==> config.mk <==
export PLATFORM = ihp-sg13g2
export DESIGN_NAME = dnn_output_evaluator_flat
export DESIGN_NICKNAME = d
export VERILOG_FILES = /design/src/rtl/dnn_output_evaluator_pkg.sv /design/src/rtl/dnn_output_evaluator_if.sv /design/src/rtl/dnn_eval_window_counter.sv /design/src/rtl/dnn_output_evaluator.sv /design/src/flat_wrapper.sv
export SDC_FILE = /design/constraint.sdc
export NUM_CORES = 1
export LEC_CHECK = 0
export BUFFER_PORTS_ARGS = -buffer_cell sg13g2_buf_2
export CAP_MARGIN = 20
export CORE_MARGIN = 17
export CORE_UTILIZATION = 56
export DETAILED_ROUTE_END_ITERATION = 7
export GPL_TIMING_DRIVEN = 0
export PLACE_DENSITY = 0.9
export SLEW_MARGIN = 10
export SYNTH_ARGS = -nofsm -noshare
export SYNTH_HDL_FRONTEND = slang
export SYNTH_SLANG_ARGS = --single-unit
==> constraint.sdc <==
create_clock -name clk -period 2 [get_ports clk]
set_clock_uncertainty 0.05 [all_clocks]
set_input_delay 0.6 -clock clk [delete_from_list [all_inputs] [get_ports clk]]
set_output_delay 0.6 -clock clk [all_outputs]
set_load 0.005 [all_outputs]
==> src/rtl/dnn_output_evaluator_pkg.sv <==
// -----------------------------------------------------------------------------
// dnn_eval_pkg
// Shared constants and helpers for the DNN output evaluator.
//   TOTAL_W  : width of the committed-sample counter.
//   POP_W    : maximum vector width accepted by popcount().
//   cnt_w()  : width of a counter that must hold 0..win inclusive.
//   popcount : number of set bits, used for the one-hot label check.
// -----------------------------------------------------------------------------
package dnn_eval_pkg;

  localparam int TOTAL_W = 32;
  localparam int POP_W   = 64;

  function automatic int cnt_w(input int w);
    return $clog2(w + 32'sd1);
  endfunction

  function automatic int unsigned popcount(input logic [POP_W-1:0] v);
    int unsigned c;
    c = 32'd0;
    for (int i = 0; i < POP_W; i++) begin
      c = c + {31'd0, v[i]};
    end
    return c;
  endfunction

endpackage

==> src/rtl/dnn_output_evaluator_if.sv <==
// -----------------------------------------------------------------------------
// dnn_output_evaluator_if
// Bundle between the DNN output stage / harness (master) and the evaluator
// (slave).
//   cycle_index    : position inside the current cycle block
//   a_out, y_out   : actual / ideal output slice for this clock
//   sample_valid   : verdict committed (1-clock pulse)
//   sample_correct : verdict of the last committed sample
//   label_err      : committed sample had a non-one-hot ideal label (pulse)
//   correct_count  : correct samples so far in the open window
//   window_correct : correct samples of the last completed window
//   window_done    : window completed (pulse, aligned with sample_valid)
//   total_samples  : committed samples since reset, saturating
//   best_window    : best window score seen (only with EVAL_BESTWIN_EN)
// Optional feature macro: EVAL_BESTWIN_EN
// -----------------------------------------------------------------------------
interface dnn_output_evaluator_if
  import dnn_eval_pkg::*;
#(
  parameter int cpc = 6,
  parameter int zo  = 1,
  parameter int win = 8
);

  localparam int IDX_W = $clog2(cpc);
  localparam int CW    = cnt_w(win);

  logic [IDX_W-1:0]   cycle_index;
  logic [zo-1:0]      a_out;
  logic [zo-1:0]      y_out;
  logic               sample_valid;
  logic               sample_correct;
  logic               label_err;
  logic [CW-1:0]      correct_count;
  logic [CW-1:0]      window_correct;
  logic               window_done;
  logic [TOTAL_W-1:0] total_samples;
`ifdef EVAL_BESTWIN_EN
  logic [CW-1:0]      best_window;

  modport master (
    output cycle_index, a_out, y_out,
    input  sample_valid, sample_correct, label_err, correct_count,
           window_correct, window_done, total_samples, best_window
  );

  modport slave (
    input  cycle_index, a_out, y_out,
    output sample_valid, sample_correct, label_err, correct_count,
           window_correct, window_done, total_samples, best_window
  );
`else
  modport master (
    output cycle_index, a_out, y_out,
    input  sample_valid, sample_correct, label_err, correct_count,
           window_correct, window_done, total_samples
  );

  modport slave (
    input  cycle_index, a_out, y_out,
    output sample_valid, sample_correct, label_err, correct_count,
           window_correct, window_done, total_samples
  );
`endif

endinterface

==> src/rtl/dnn_eval_window_counter.sv <==
// -----------------------------------------------------------------------------
// dnn_eval_window_counter
// Counts committed samples into fixed windows of `win` samples.
//   clk, reset       : clock, synchronous active-high reset
//   commit_i         : a sample verdict is being committed this clock
//   correct_i        : that verdict is "correct"
//   correct_count_o  : correct samples in the open window (registered)
//   window_correct_o : score of the last completed window (registered)
//   window_done_o    : pulse when the win-th sample of a window commits
//   best_window_o    : best window score so far (only with EVAL_BESTWIN_EN)
// All outputs update on the same edge as the top's sample_valid register.
// -----------------------------------------------------------------------------
module dnn_eval_window_counter
  import dnn_eval_pkg::*;
#(
  parameter  int win = 8,
  localparam int CW  = cnt_w(win)
) (
  input  logic          clk,
  input  logic          reset,
  input  logic          commit_i,
  input  logic          correct_i,
  output logic [CW-1:0] correct_count_o,
  output logic [CW-1:0] window_correct_o,
`ifdef EVAL_BESTWIN_EN
  output logic [CW-1:0] best_window_o,
`endif
  output logic          window_done_o
);

  logic [CW-1:0] cnt_q,  cnt_d;
  logic [CW-1:0] samp_q, samp_d;
  logic [CW-1:0] wcorr_q, wcorr_d;
  logic          done_q, done_d;
  logic [CW-1:0] new_cnt_s;
`ifdef EVAL_BESTWIN_EN
  logic [CW-1:0] best_q, best_d;
`endif

  // Next-state for the window sample counter, correct counter and done pulse.
  always_comb begin
    cnt_d     = cnt_q;
    samp_d    = samp_q;
    wcorr_d   = wcorr_q;
    done_d    = 1'b0;
`ifdef EVAL_BESTWIN_EN
    best_d    = best_q;
`endif
    // Score including the sample being committed; never exceeds win.
    new_cnt_s = cnt_q + CW'(correct_i);
    if (commit_i) begin
      if (samp_q == CW'(win - 1)) begin
        wcorr_d = new_cnt_s;
        done_d  = 1'b1;
        cnt_d   = {CW{1'b0}};
        samp_d  = {CW{1'b0}};
`ifdef EVAL_BESTWIN_EN
        if (new_cnt_s > best_q) begin
          best_d = new_cnt_s;
        end else begin
          best_d = best_q;
        end
`endif
      end else begin
        cnt_d  = new_cnt_s;
        samp_d = samp_q + CW'(1);
      end
    end else begin
      cnt_d  = cnt_q;
      samp_d = samp_q;
    end
  end

  // Window state registers with synchronous reset.
  always_ff @(posedge clk) begin
    if (reset) begin
      cnt_q   <= {CW{1'b0}};
      samp_q  <= {CW{1'b0}};
      wcorr_q <= {CW{1'b0}};
      done_q  <= 1'b0;
`ifdef EVAL_BESTWIN_EN
      best_q  <= {CW{1'b0}};
`endif
    end else begin
      cnt_q   <= cnt_d;
      samp_q  <= samp_d;
      wcorr_q <= wcorr_d;
      done_q  <= done_d;
`ifdef EVAL_BESTWIN_EN
      best_q  <= best_d;
`endif
    end
  end

  assign correct_count_o  = cnt_q;
  assign window_correct_o = wcorr_q;
  assign window_done_o    = done_q;
`ifdef EVAL_BESTWIN_EN
  assign best_window_o    = best_q;
`endif

endmodule

==> src/rtl/dnn_output_evaluator.sv <==
// -----------------------------------------------------------------------------
// dnn_output_evaluator
// Reassembles the serial actual (a_out) and ideal (y_out) output slices of a
// DNN sample, judges the classification at the end of each cycle block and
// accumulates correct/total counts over fixed windows.
//   clk   : system clock
//   reset : synchronous, active-high; also discards a partially captured sample
//   bus   : dnn_output_evaluator_if.slave (cycle_index, a_out, y_out in;
//           verdict, window and total counters out, all registered)
// Parameters: cpc (clocks per block), p (output neurons), zo (neurons per
// clock), warmup (blocks discarded after reset), win (samples per window).
// Optional feature macro: EVAL_BESTWIN_EN adds bus.best_window.
// -----------------------------------------------------------------------------
module dnn_output_evaluator
  import dnn_eval_pkg::*;
#(
  parameter int cpc    = 6,
  parameter int p      = 4,
  parameter int zo     = 1,
  parameter int warmup = 2,
  parameter int win    = 8
) (
  input  logic                  clk,
  input  logic                  reset,
  dnn_output_evaluator_if.slave bus
);

  localparam int IDX_W  = $clog2(cpc);
  localparam int SLOTS  = p / zo;
  localparam int WARM_W = (warmup > 0) ? $clog2(warmup + 1) : 1;

  // Elaboration-time parameter sanity checks.
  generate
    if (cpc < SLOTS + 1) begin : g_chk_cpc
      $error("dnn_output_evaluator: cpc must be >= p/zo + 1");
    end
    if ((p % zo) != 0) begin : g_chk_zo
      $error("dnn_output_evaluator: p must be a multiple of zo");
    end
    if (win < 1) begin : g_chk_win
      $error("dnn_output_evaluator: win must be >= 1");
    end
    if (p > POP_W) begin : g_chk_p
      $error("dnn_output_evaluator: p exceeds popcount width");
    end
  endgenerate

  logic [p-1:0]       a_reg_q, a_reg_d;
  logic [p-1:0]       y_reg_q, y_reg_d;
  logic [WARM_W-1:0]  warm_q, warm_d;
  logic               valid_q, valid_d;
  logic               correct_q, correct_d;
  logic               lerr_q, lerr_d;
  logic [TOTAL_W-1:0] total_q, total_d;

  logic               block_end_s;
  logic               commit_s;
  logic               match_s;
  logic               onehot_s;
  logic               verdict_s;

  // Slice capture: slot k of the block lands in bits [k*zo +: zo].
  always_comb begin
    a_reg_d = a_reg_q;
    y_reg_d = y_reg_q;
    for (int s = 0; s < SLOTS; s++) begin
      if (bus.cycle_index == IDX_W'(s)) begin
        a_reg_d[s*zo +: zo] = bus.a_out;
        y_reg_d[s*zo +: zo] = bus.y_out;
      end else begin
        a_reg_d[s*zo +: zo] = a_reg_q[s*zo +: zo];
        y_reg_d[s*zo +: zo] = y_reg_q[s*zo +: zo];
      end
    end
  end

  // Block end is recognised by value only; out-of-sequence indices are not policed.
  always_comb begin
    block_end_s = (bus.cycle_index == IDX_W'(cpc - 1));
    commit_s    = block_end_s && (warm_q >= WARM_W'(warmup));
    match_s     = (a_reg_q == y_reg_q);
    onehot_s    = (popcount(POP_W'(y_reg_q)) == 32'd1);
    verdict_s   = match_s & onehot_s;
  end

  // Warmup, verdict and total-sample next-state.
  always_comb begin
    warm_d    = warm_q;
    valid_d   = 1'b0;
    correct_d = correct_q;
    lerr_d    = 1'b0;
    total_d   = total_q;
    if (block_end_s && (warm_q < WARM_W'(warmup))) begin
      warm_d = warm_q + WARM_W'(1);
    end else begin
      warm_d = warm_q;
    end
    if (commit_s) begin
      valid_d   = 1'b1;
      correct_d = verdict_s;
      lerr_d    = ~onehot_s;
      if (total_q == {TOTAL_W{1'b1}}) begin
        total_d = total_q;
      end else begin
        total_d = total_q + TOTAL_W'(1);
      end
    end else begin
      correct_d = correct_q;
      total_d   = total_q;
    end
  end

  // Capture buffers and verdict registers with synchronous reset.
  always_ff @(posedge clk) begin
    if (reset) begin
      a_reg_q   <= {p{1'b0}};
      y_reg_q   <= {p{1'b0}};
      warm_q    <= {WARM_W{1'b0}};
      valid_q   <= 1'b0;
      correct_q <= 1'b0;
      lerr_q    <= 1'b0;
      total_q   <= {TOTAL_W{1'b0}};
    end else begin
      a_reg_q   <= a_reg_d;
      y_reg_q   <= y_reg_d;
      warm_q    <= warm_d;
      valid_q   <= valid_d;
      correct_q <= correct_d;
      lerr_q    <= lerr_d;
      total_q   <= total_d;
    end
  end

  dnn_eval_window_counter #(
    .win (win)
  ) u_window (
    .clk              (clk),
    .reset            (reset),
    .commit_i         (commit_s),
    .correct_i        (verdict_s),
    .correct_count_o  (bus.correct_count),
    .window_correct_o (bus.window_correct),
`ifdef EVAL_BESTWIN_EN
    .best_window_o    (bus.best_window),
`endif
    .window_done_o    (bus.window_done)
  );

  assign bus.sample_valid   = valid_q;
  assign bus.sample_correct = correct_q;
  assign bus.label_err      = lerr_q;
  assign bus.total_samples  = total_q;

endmodule

==> src/flat_wrapper.sv <==
// flat-port wrapper written by rule: the top's interface ports become plain ports
module dnn_output_evaluator_flat import dnn_eval_pkg::*;
#(
  parameter int cpc    = 6,
  parameter int p      = 4,
  parameter int zo     = 1,
  parameter int warmup = 2,
  parameter int win    = 8
)
  (clk, reset, bus_cycle_index, bus_a_out, bus_y_out, bus_sample_valid, bus_sample_correct, bus_label_err, bus_correct_count, bus_window_correct, bus_window_done, bus_total_samples);
  dnn_output_evaluator_if #(.cpc(cpc), .zo(zo), .win(win)) bus_i ();
  input  logic clk;
  input  logic reset;
  input wire logic [$bits(bus_i.cycle_index)-1:0] bus_cycle_index;
  input wire logic [$bits(bus_i.a_out)-1:0] bus_a_out;
  input wire logic [$bits(bus_i.y_out)-1:0] bus_y_out;
  output wire logic [$bits(bus_i.sample_valid)-1:0] bus_sample_valid;
  output wire logic [$bits(bus_i.sample_correct)-1:0] bus_sample_correct;
  output wire logic [$bits(bus_i.label_err)-1:0] bus_label_err;
  output wire logic [$bits(bus_i.correct_count)-1:0] bus_correct_count;
  output wire logic [$bits(bus_i.window_correct)-1:0] bus_window_correct;
  output wire logic [$bits(bus_i.window_done)-1:0] bus_window_done;
  output wire logic [$bits(bus_i.total_samples)-1:0] bus_total_samples;
  assign bus_i.cycle_index = bus_cycle_index;
  assign bus_i.a_out = bus_a_out;
  assign bus_i.y_out = bus_y_out;
  assign bus_sample_valid = bus_i.sample_valid;
  assign bus_sample_correct = bus_i.sample_correct;
  assign bus_label_err = bus_i.label_err;
  assign bus_correct_count = bus_i.correct_count;
  assign bus_window_correct = bus_i.window_correct;
  assign bus_window_done = bus_i.window_done;
  assign bus_total_samples = bus_i.total_samples;
  dnn_output_evaluator #(.cpc(cpc), .p(p), .zo(zo), .warmup(warmup), .win(win)) u_core (.clk(clk), .reset(reset), .bus(bus_i));
endmodule
**Yosys cells after proc, flatten, opt, wreduce, memory -nomap -nowiden**

Cells that the tools add are included.
Widths: inputs -> output; s select.

- Add/subtract/negate cells: 7
- Reduce and logical (&&, ||, !) cells: 6
- Bitwise logic cells: 4
- Mux-type cells: 4
- Magnitude comparators: 2
- Eq/ne operators: 8

Operators by type and width:

| cell | number |
|---|---|
| $add 32x1->32 | 2 |
| $add 32x1->32 const B | 1 |
| $eq 32x1->1 const B | 1 |
| $eq 32x32->1 const B | 1 |
| $mux 4 | 2 |
| $eq 3x2->1 const B | 2 |
| $add 4x1->4 | 1 |
| $add 4x1->4 const B | 1 |
| $eq 4x3->1 const B | 1 |
| $eq 4x4->1 | 1 |
| $reduce_and 2->1 | 2 |
| $eq 3x1->1 const B | 1 |
| $eq 3x3->1 const B | 1 |
| $logic_not 3->1 | 1 |
| $not 1->1 | 3 |
| $add 1x1->2 | 1 |
| $add 2x1->2 const B | 1 |
| $ge 2x2->1 const B | 1 |
| $logic_and 1x1->1 | 2 |
| $lt 2x2->1 const B | 1 |
| $mux 1 | 2 |
| $reduce_or 2->1 | 1 |
| $and 1x1->1 | 1 |

- Output and inout bits: 44
- Bits of input ports: 7
- Register bits after elaboration: 58

**Longest topological paths before layout**

Gate-level depths: netlist (run 1).

- Depth after elaboration: 7
- Mapped depth: 7

**By module**

A second synthesis (run 1) with hierarchy kept.

- Cells, all modules: 347
- Area, all modules: 5,787.9 µm²

By module, submodules not included:

| module | seq. area each (µm²) | times used | area an instance (µm²) | cells each |
|---|---|---|---|---|
| dnn_output_evaluator | 2,204.5 | 1 | 4,606.8 | 276 |
| dnn_eval_window_counter | 636.9 | 1 | 1,181.2 | 71 |

**Least setup slack after synthesis (run 1)**

No wires, ideal clock.

- Path kind: input port to flip-flop
- Start point: in bus_cycle_index[2]
- End point: reg u_core.total_q[22] (netlist: u_core.bus.total_samples[22])
- Arrival time: 1.488 ns
- Setup time: 0.126 ns
- Path slack: 0.336 ns
- Required time: 1.824 ns
- Path buffers: 2
- Stages on the path: 7
- Cells stage by stage: buf_4 nand2_2 or4_1 buf_2 nor4_1 a21o_1 a21oi_1

- Cells in the longest elaborated chain, start to end: 3

Ends and longest elaborated chain:

| what | RTL line | text |
|---|---|---|
| start: declaration | flat_wrapper.sv:14 | `input wire logic [$bits(bus_i.cycle_index)-1:0] bus_cycle_index;` |
| $eq 3x3->1 | dnn_output_evaluator.sv:79 | `block_end_s = (bus.cycle_index == IDX_W'(cpc - 1));` |
| $logic_and 1x1->1 | dnn_output_evaluator.sv:80 | `commit_s = block_end_s && (warm_q >= WARM_W'(warmup));` |
| $reduce_and 2->1 (no source line) | - |  |
| end signal: assignment | dnn_output_evaluator.sv:122 | `total_q <= {TOTAL_W{1'b0}};` |
| end signal: assignment | dnn_output_evaluator.sv:130 | `total_q <= total_d;` |
| end: declaration | dnn_output_evaluator.sv:54 | `logic [TOTAL_W-1:0] total_q, total_d;` |

Every way passes these cells.
A chain may end at the register's enable or synchronous reset.

**Final worst setup path (run 1)**

- Start point: in bus_cycle_index[2]
- End point: reg u_core.total_q[10] (netlist: u_core.bus.total_samples[10])

Same word-level chain as after synthesis.

==> results of run 1 <==
-- power by group through the flow --
stage	clock, mW	combinational, mW	sequential, mW
final	0.938	0.0785	1.58
after global routing	1.02	0.0911	1.58
after CTS	0.962	0.0770	1.58
after detailed placement	0	0.0762	1.60
after global placement	0	0.0685	1.60
after floorplan	0	0.0507	1.60
-- routing by layer --
layer / vias to the layer above / share of wire, %
Metal5: - / 0
Metal3: 89 / 40
Metal2: 1199 / 53
Metal4: 0 / 6.5
Metal1: 1488 / -
-- metrics by stage --
step / setup WS [ns] / instances / power (mW) / hold slack, ns / setup TNS [ns]
6_report: 0.2268 / 489 / 2.600 / 0.2444 / 0
5_1_grt: 0.1372 / 489 / 2.691 / 0.2718 / 0
4_1_cts: 0.2649 / 489 / 2.622 / 0.2448 / 0
3_5_place_dp: -0.08878 / 466 / 1.675 / 0.2352 / -0.2395
3_3_place_gp: 0.08465 / 451 / 1.667 / 0.2177 / 0
2_1_floorplan: 0.3356 / 402 / 1.648 / 0.2065 / 0
-- worst register-to-register path, stage delays in order (launching register included) --
cell	delay [ns]
dfrbpq_1	0.25
nand4_1	0.26
or4_1	0.33
o21ai_1	0.11
buf_2	0.11
buf_1	0.16
nor3_1	0.08
mux2_1	0.14
-- Yosys cell counts (3+ instances only) --
cell and n:
xnor2_1 14, o21ai_1 25, nand2_1 24, inv_1 16, nand3b_1 6, a21o_1 6
buf_2 4, nor2b_1 8, nor2_1 28, or3_1 8, nor4_2 3, and2_1 15
a221oi_1 3, nand3_1 21, or4_1 5, nor3_1 11, and4_1 5, nand2b_1 8
a21oi_1 29, nor4_1 6, mux2_1 9, buf_1 10, dfrbpq_1 58, nand4_1 10
-- flip-flops by register name, indices dropped and copies added, names as in the netlist --
register                          cells
u_core.bus.total_samples             32
u_core.u_window.window_done_o         1
u_core.bus.sample_valid               1
u_core.warm_q                         2
u_core.u_window.correct_count_o       4
u_core.bus.label_err                  1
u_core.u_window.window_correct_o      4
u_core.u_window.samp_q                4
u_core.y_reg_q                        4
u_core.bus.sample_correct             1
u_core.a_reg_q                        4
-- logic make-up after synthesis --
group | after synthesis
muxes | 9
AOI/OAI and AO/OA | 64
DFF | 58
other | 1
and+or+nand+nor | 166
xor gates and xnor gates | 16
buffers and inverters | 31
-- how the worst min path moves through the flow --
stage,endpoint,cells past startpoint,slack [ns]
finish,u_core.u_window.samp_q[3]$_SDFFE_PP0P_,2,0.24
global route,u_core.u_window.samp_q[3]$_SDFFE_PP0P_,2,0.27
CTS,u_core.u_window.samp_q[3]$_SDFFE_PP0P_,2,0.24
detailed placement,u_core.u_window.samp_q[3]$_SDFFE_PP0P_,2,0.24
global placement,u_core.u_window.samp_q[3]$_SDFFE_PP0P_,2,0.22
floorplan,u_core.u_window.samp_q[3]$_SDFFE_PP0P_,2,0.21
-- layout make-up --
type / instances / area (sq um)
multi-input combinational: 255 / 2631
sequential: 58 / 2841
tie: 58 / 420.9
inverter: 16 / 87.09
buffer: 15 / 123.4
timing repair buffer: 64 / 553.4
clock inverter: 6 / 32.66
clock buffer: 17 / 391.9
fill: 464 / 2778
==> results.cfg, run 1 <==
[run_status]
status = complete, but fails checks
violations = max-fanout violations

[global_route]
grt_usage_pct = 8.697
grt_use_metal2_pct = 22.96
antenna_found_initial = 0
overflow = 0
metal3_usage_pct = 12.61
grt_use_metal4_pct = 0.4935
grt_pass1_vias = 2814
top_usage_layer = Metal2
grt_pass1_wl_um = 17360
grt_max_degree = 17

[detailed_routing]
drt_iter0_drc = 223
wl_metal3_um = 4309
wl_per_cell_um = 21.85
wl_metal2_um = 5683
wl_metal4_um = 693
firstDrtPassIters = 4
vias_per_cell = 5.677
vias = 2776
drc = 0
totalWireLength_um = 10690
ant_nets = 0

[setup_path]
cp-end-kind = flop
slowest_stage = nor4_2
cp_top_family = simple AND/OR/NAND/NOR gates
criticalPathCategory = in -> reg
rrSetupSlack_ns = 0.39
cp-start-kind = primary input
r2r-end = u_core.bus.total_samples[10]$_SDFFE_PP0P_
cp_slowest_stage_delay_ns = 0.29
endpoint = u_core.bus.total_samples[10]$_SDFFE_PP0P_
worst-path-buf-inv = 4
cp.arrival_ns = 1.93
cp_cell_sequence = buf_4 -> buf_1 -> nand2_2 -> nor4_2 -> o21ai_1 -> buf_2 -> buf_1 -> nor3_1 -> mux2_1
r2r-start = u_core.bus.total_samples[17]$_SDFFE_PP0P_
r2r_cells = 7
crit_cells = 9
critPathLaunch = bus_cycle_index[2]
crit_top_cell = buf_1
cp_max_fo = 8
worst_ep_required_time_ns = 2.16

[floorplan]
start_util_pct = 57.71
row_count = 26
die_area_sq_um = 18170
core_area_sq_um = 9859
fp.dieW_um = 134.8
die_y_um = 134.8
n_tap_cell = 0
pin_count = 51

[layout]
utilization_pct = 71.83
final_area_sq_um = 7082
final_cell_mix = dfrbpq_1, tiehi, buf_2, a21oi_1, nor2_1
synthToLayoutAreaGrowth_pct = 24.46
num_antenna_cells = 0
nets = 492
drive_gt1_share_pct = 16.16

[timing]
hold_viol_final = 0
relSlewSlack_pct = 87.13
fmaxAchievable_mhz = 564.0
fin_crit_sh_pct = 88.66
worst_slew_pin_slew_ns = 0.3227
slew_viol_final = 0
fin_crit_ns = 1.773
drv_fanout = 1
final-setup-viol-count = 0
grt_setup_unrepaired = false

[power]
p_leak_nw = 207.6
powerDensity_nw_per_um2 = 367.1
pwr-share-comb_pct = 3.0
internal_power_mw = 2.214
pwr-share-clk_pct = 36.1
sw_frac_of_total_pct = 14.83
ir_drop_v = 0.002727
power_frac_seq_pct = 60.9
p_switching_mw = 0.3856

[logic_synthesis]
synth-compound-area-share_pct = 10.91
synth_seq_area_share_pct = 49.94
syn-instance-count = 345
synth_comb_area_leader = simple AND/OR/NAND/NOR gates
synth_cell_types = 34
synthFlopType = dfrbpq_1
synth.area.top_cells = dfrbpq_1, a21oi_1, o21ai_1, nor2_1, xnor2_1
synth_top_area_share_pct = 49.94
syn_area_sq_um = 5690
synth-simple-area-share_pct = 28.38
yosys-mux-area-fraction_pct = 2.870
syn_avg_cell_area_sq_um = 16.49
synth_xor_xnor_area_share_pct = 4.082
synth_area_leader_cell = dfrbpq_1
ys_ff_latch = 58
yosysWarnings = 1

[clock_tree]
cts_buffers = 17
cts_resized = 0
postCtsSetupBuffers = 0
htreeDepth = 4
cts_sinks = 58
root_buffer = buf_4
clock_path_buffers = 2
cts_tree = done
clkTransAtPathRegs_ns = 0.03
cts_hold_buf = 0
clk-insertion-delay-late_ns = 0.33

[run]
maxCapViolCount = 0

[placed_design]
place_area_sq_um = 6657
dpl.hpwl_um = 8326
port_buffers = 49
place.gp.congestion = 0.4890

[min_path]
hp-start = u_core.u_window.samp_q[3]$_SDFFE_PP0P_
hold_path_class = reg -> reg
No activity file was read; power rests on OpenSTA's default activity.
==> run 2, diff against run 1 <==
--- a/config.mk
+++ b/config.mk
@@ -7,11 +7,14 @@
 export LEC_CHECK = 0
 export BUFFER_PORTS_ARGS = -buffer_cell sg13g2_buf_2
 export CAP_MARGIN = 20
+export CELL_PAD_IN_SITES_DETAIL_PLACEMENT = 1
+export CELL_PAD_IN_SITES_GLOBAL_PLACEMENT = 1
 export CORE_MARGIN = 17
-export CORE_UTILIZATION = 56
+export CORE_UTILIZATION = 46
 export DETAILED_ROUTE_END_ITERATION = 7
 export GPL_TIMING_DRIVEN = 0
-export PLACE_DENSITY = 0.9
+export HOLD_SLACK_MARGIN = 0.12
+export PLACE_DENSITY = 0.92
 export SLEW_MARGIN = 10
 export SYNTH_ARGS = -nofsm -noshare
 export SYNTH_HDL_FRONTEND = slang
==> results.cfg, run 2 (synthesis gave the netlist of run 1 again) <==
[run_status]
status = complete, but fails checks
violations = max-fanout violations

[setup_path]
slowest_stage = nor4_1
cp_slowest_stage_delay_ns = 0.39
criticalPathCategory = in -> reg
cp-start-kind = primary input
cp_cell_sequence = buf_4 -> buf_1 -> nand2_2 -> nor4_1 -> buf_1 -> buf_1 -> nand2_1 -> a21oi_1 -> nor3_1
cp.arrival_ns = 2.04
cp-end-kind = flop
cp_max_fo = 8
crit_top_cell = buf_1
worst_ep_required_time_ns = 2.16

[detailed_routing]
drc = 0
firstDrtPassIters = 4
ant_nets = 0
vias_per_cell = 5.763
vias = 2818
wl_per_cell_um = 24.61
totalWireLength_um = 12040
drt_iter0_drc = 194

[timing]
tns_ns = 0
slew_viol_final = 0
fmaxAchievable_mhz = 532.4
grt_setup_unrepaired = false
fin_crit_sh_pct = 93.91
worst_slew_pin_slew_ns = 0.4010
holdWs_ns = 0.2332
relSlewSlack_pct = 84.01
final-setup-viol-count = 0
drv_fanout = 1
fin_crit_ns = 1.878
hold_viol_final = 0
setup_slack_ns = 0.1218

[global_route]
antenna_found_initial = 0
overflow = 0
grt_max_degree = 17
grt_usage_pct = 8.123
grt_pass1_wl_um = 19380
grt_pass1_vias = 2929

[layout]
largest_reg_flops = 32
instances_no_fill = 489
final_cell_mix = dfrbpq_1, tiehi, buf_2, a21oi_1, nor2_1
drive_gt1_share_pct = 16.16
num_antenna_cells = 0
final_area_sq_um = 7082
utilization_pct = 60.34
nets = 492
synthToLayoutAreaGrowth_pct = 24.46

[power]
p_leak_nw = 270.1
p_total_mw = 2.617
ir_drop_v = 0.004111
powerDensity_nw_per_um2 = 369.5

[placed_design]
place.gp.congestion = 0.4841
dpl.hpwl_um = 9251
dp_cells = 466
place_area_sq_um = 6657
port_buffers = 49
preCtsSetupSlack_ns = -0.1104

[floorplan]
row_count = 28
core_area_sq_um = 11740
die_y_um = 145.2
die_area_sq_um = 21090
pin_count = 51
start_util_pct = 48.48
fp.dieW_um = 145.2
n_tap_cell = 0

[clock_tree]
clock_path_buffers = 2
cts_buffers = 17
cts_hold_buf = 0
cts_sinks = 58
cts_tree = done
clkTransAtPathRegs_ns = 0.03
htreeDepth = 4
postCtsSetupBuffers = 0
cts_resized = 0
clk-insertion-delay-late_ns = 0.33
root_buffer = buf_4

[min_path]
hold_path_class = reg -> reg

[run]
maxCapViolCount = 0
-- run 2: cell type report --
type	instances	area, sq um
multi-input combinational	255	2631
fill	810	4654
clock inverter	6	32.66
buffer	15	123.4
timing repair buffer	64	553.4
tie	58	420.9
clock buffer	17	391.9
sequential	58	2841
inverter	16	87.09
-- run 2: per-layer routing --
layer / wire length, um / vias up / track usage (%)
Metal5: 26 / - / 0
Metal3: 4596 / 73 / 11.07
Metal2: 6988 / 1257 / 22.78
Metal4: 423 / 4 / 0.1521
Metal1: - / 1484 / -
-- run 2: report_power, final --
group	internal, mW	switching [mW]	total, mW
Clock	0.610	0.342	0.952
Combinational	0.0254	0.0559	0.0813
Sequential	1.58	0.00434	1.58
-- run 2: critical path, delay by kind of cell --
kind	cells	cell delay, ns
AO/OA/AOI/OAI	1	0.09
buffers and inverters	4	0.64
AND/OR/NAND/NOR	4	0.72
-- run 2: path summary, 6_finish.rpt --
path	from	end	slack (ns)	cells past startpoint
setup / recovery	bus_cycle_index[2]	u_core.u_window.window_correct_o[2]$_SDFFE_PP0P_	0.12	9
hold / removal	u_core.u_window.samp_q[3]$_SDFFE_PP0P_	u_core.u_window.samp_q[3]$_SDFFE_PP0P_	0.23	2
setup reg to reg	u_core.bus.total_samples[17]$_SDFFE_PP0P_	u_core.bus.total_samples[10]$_SDFFE_PP0P_	0.34	7
hold reg to reg	u_core.u_window.samp_q[3]$_SDFFE_PP0P_	u_core.u_window.samp_q[3]$_SDFFE_PP0P_	0.23	2
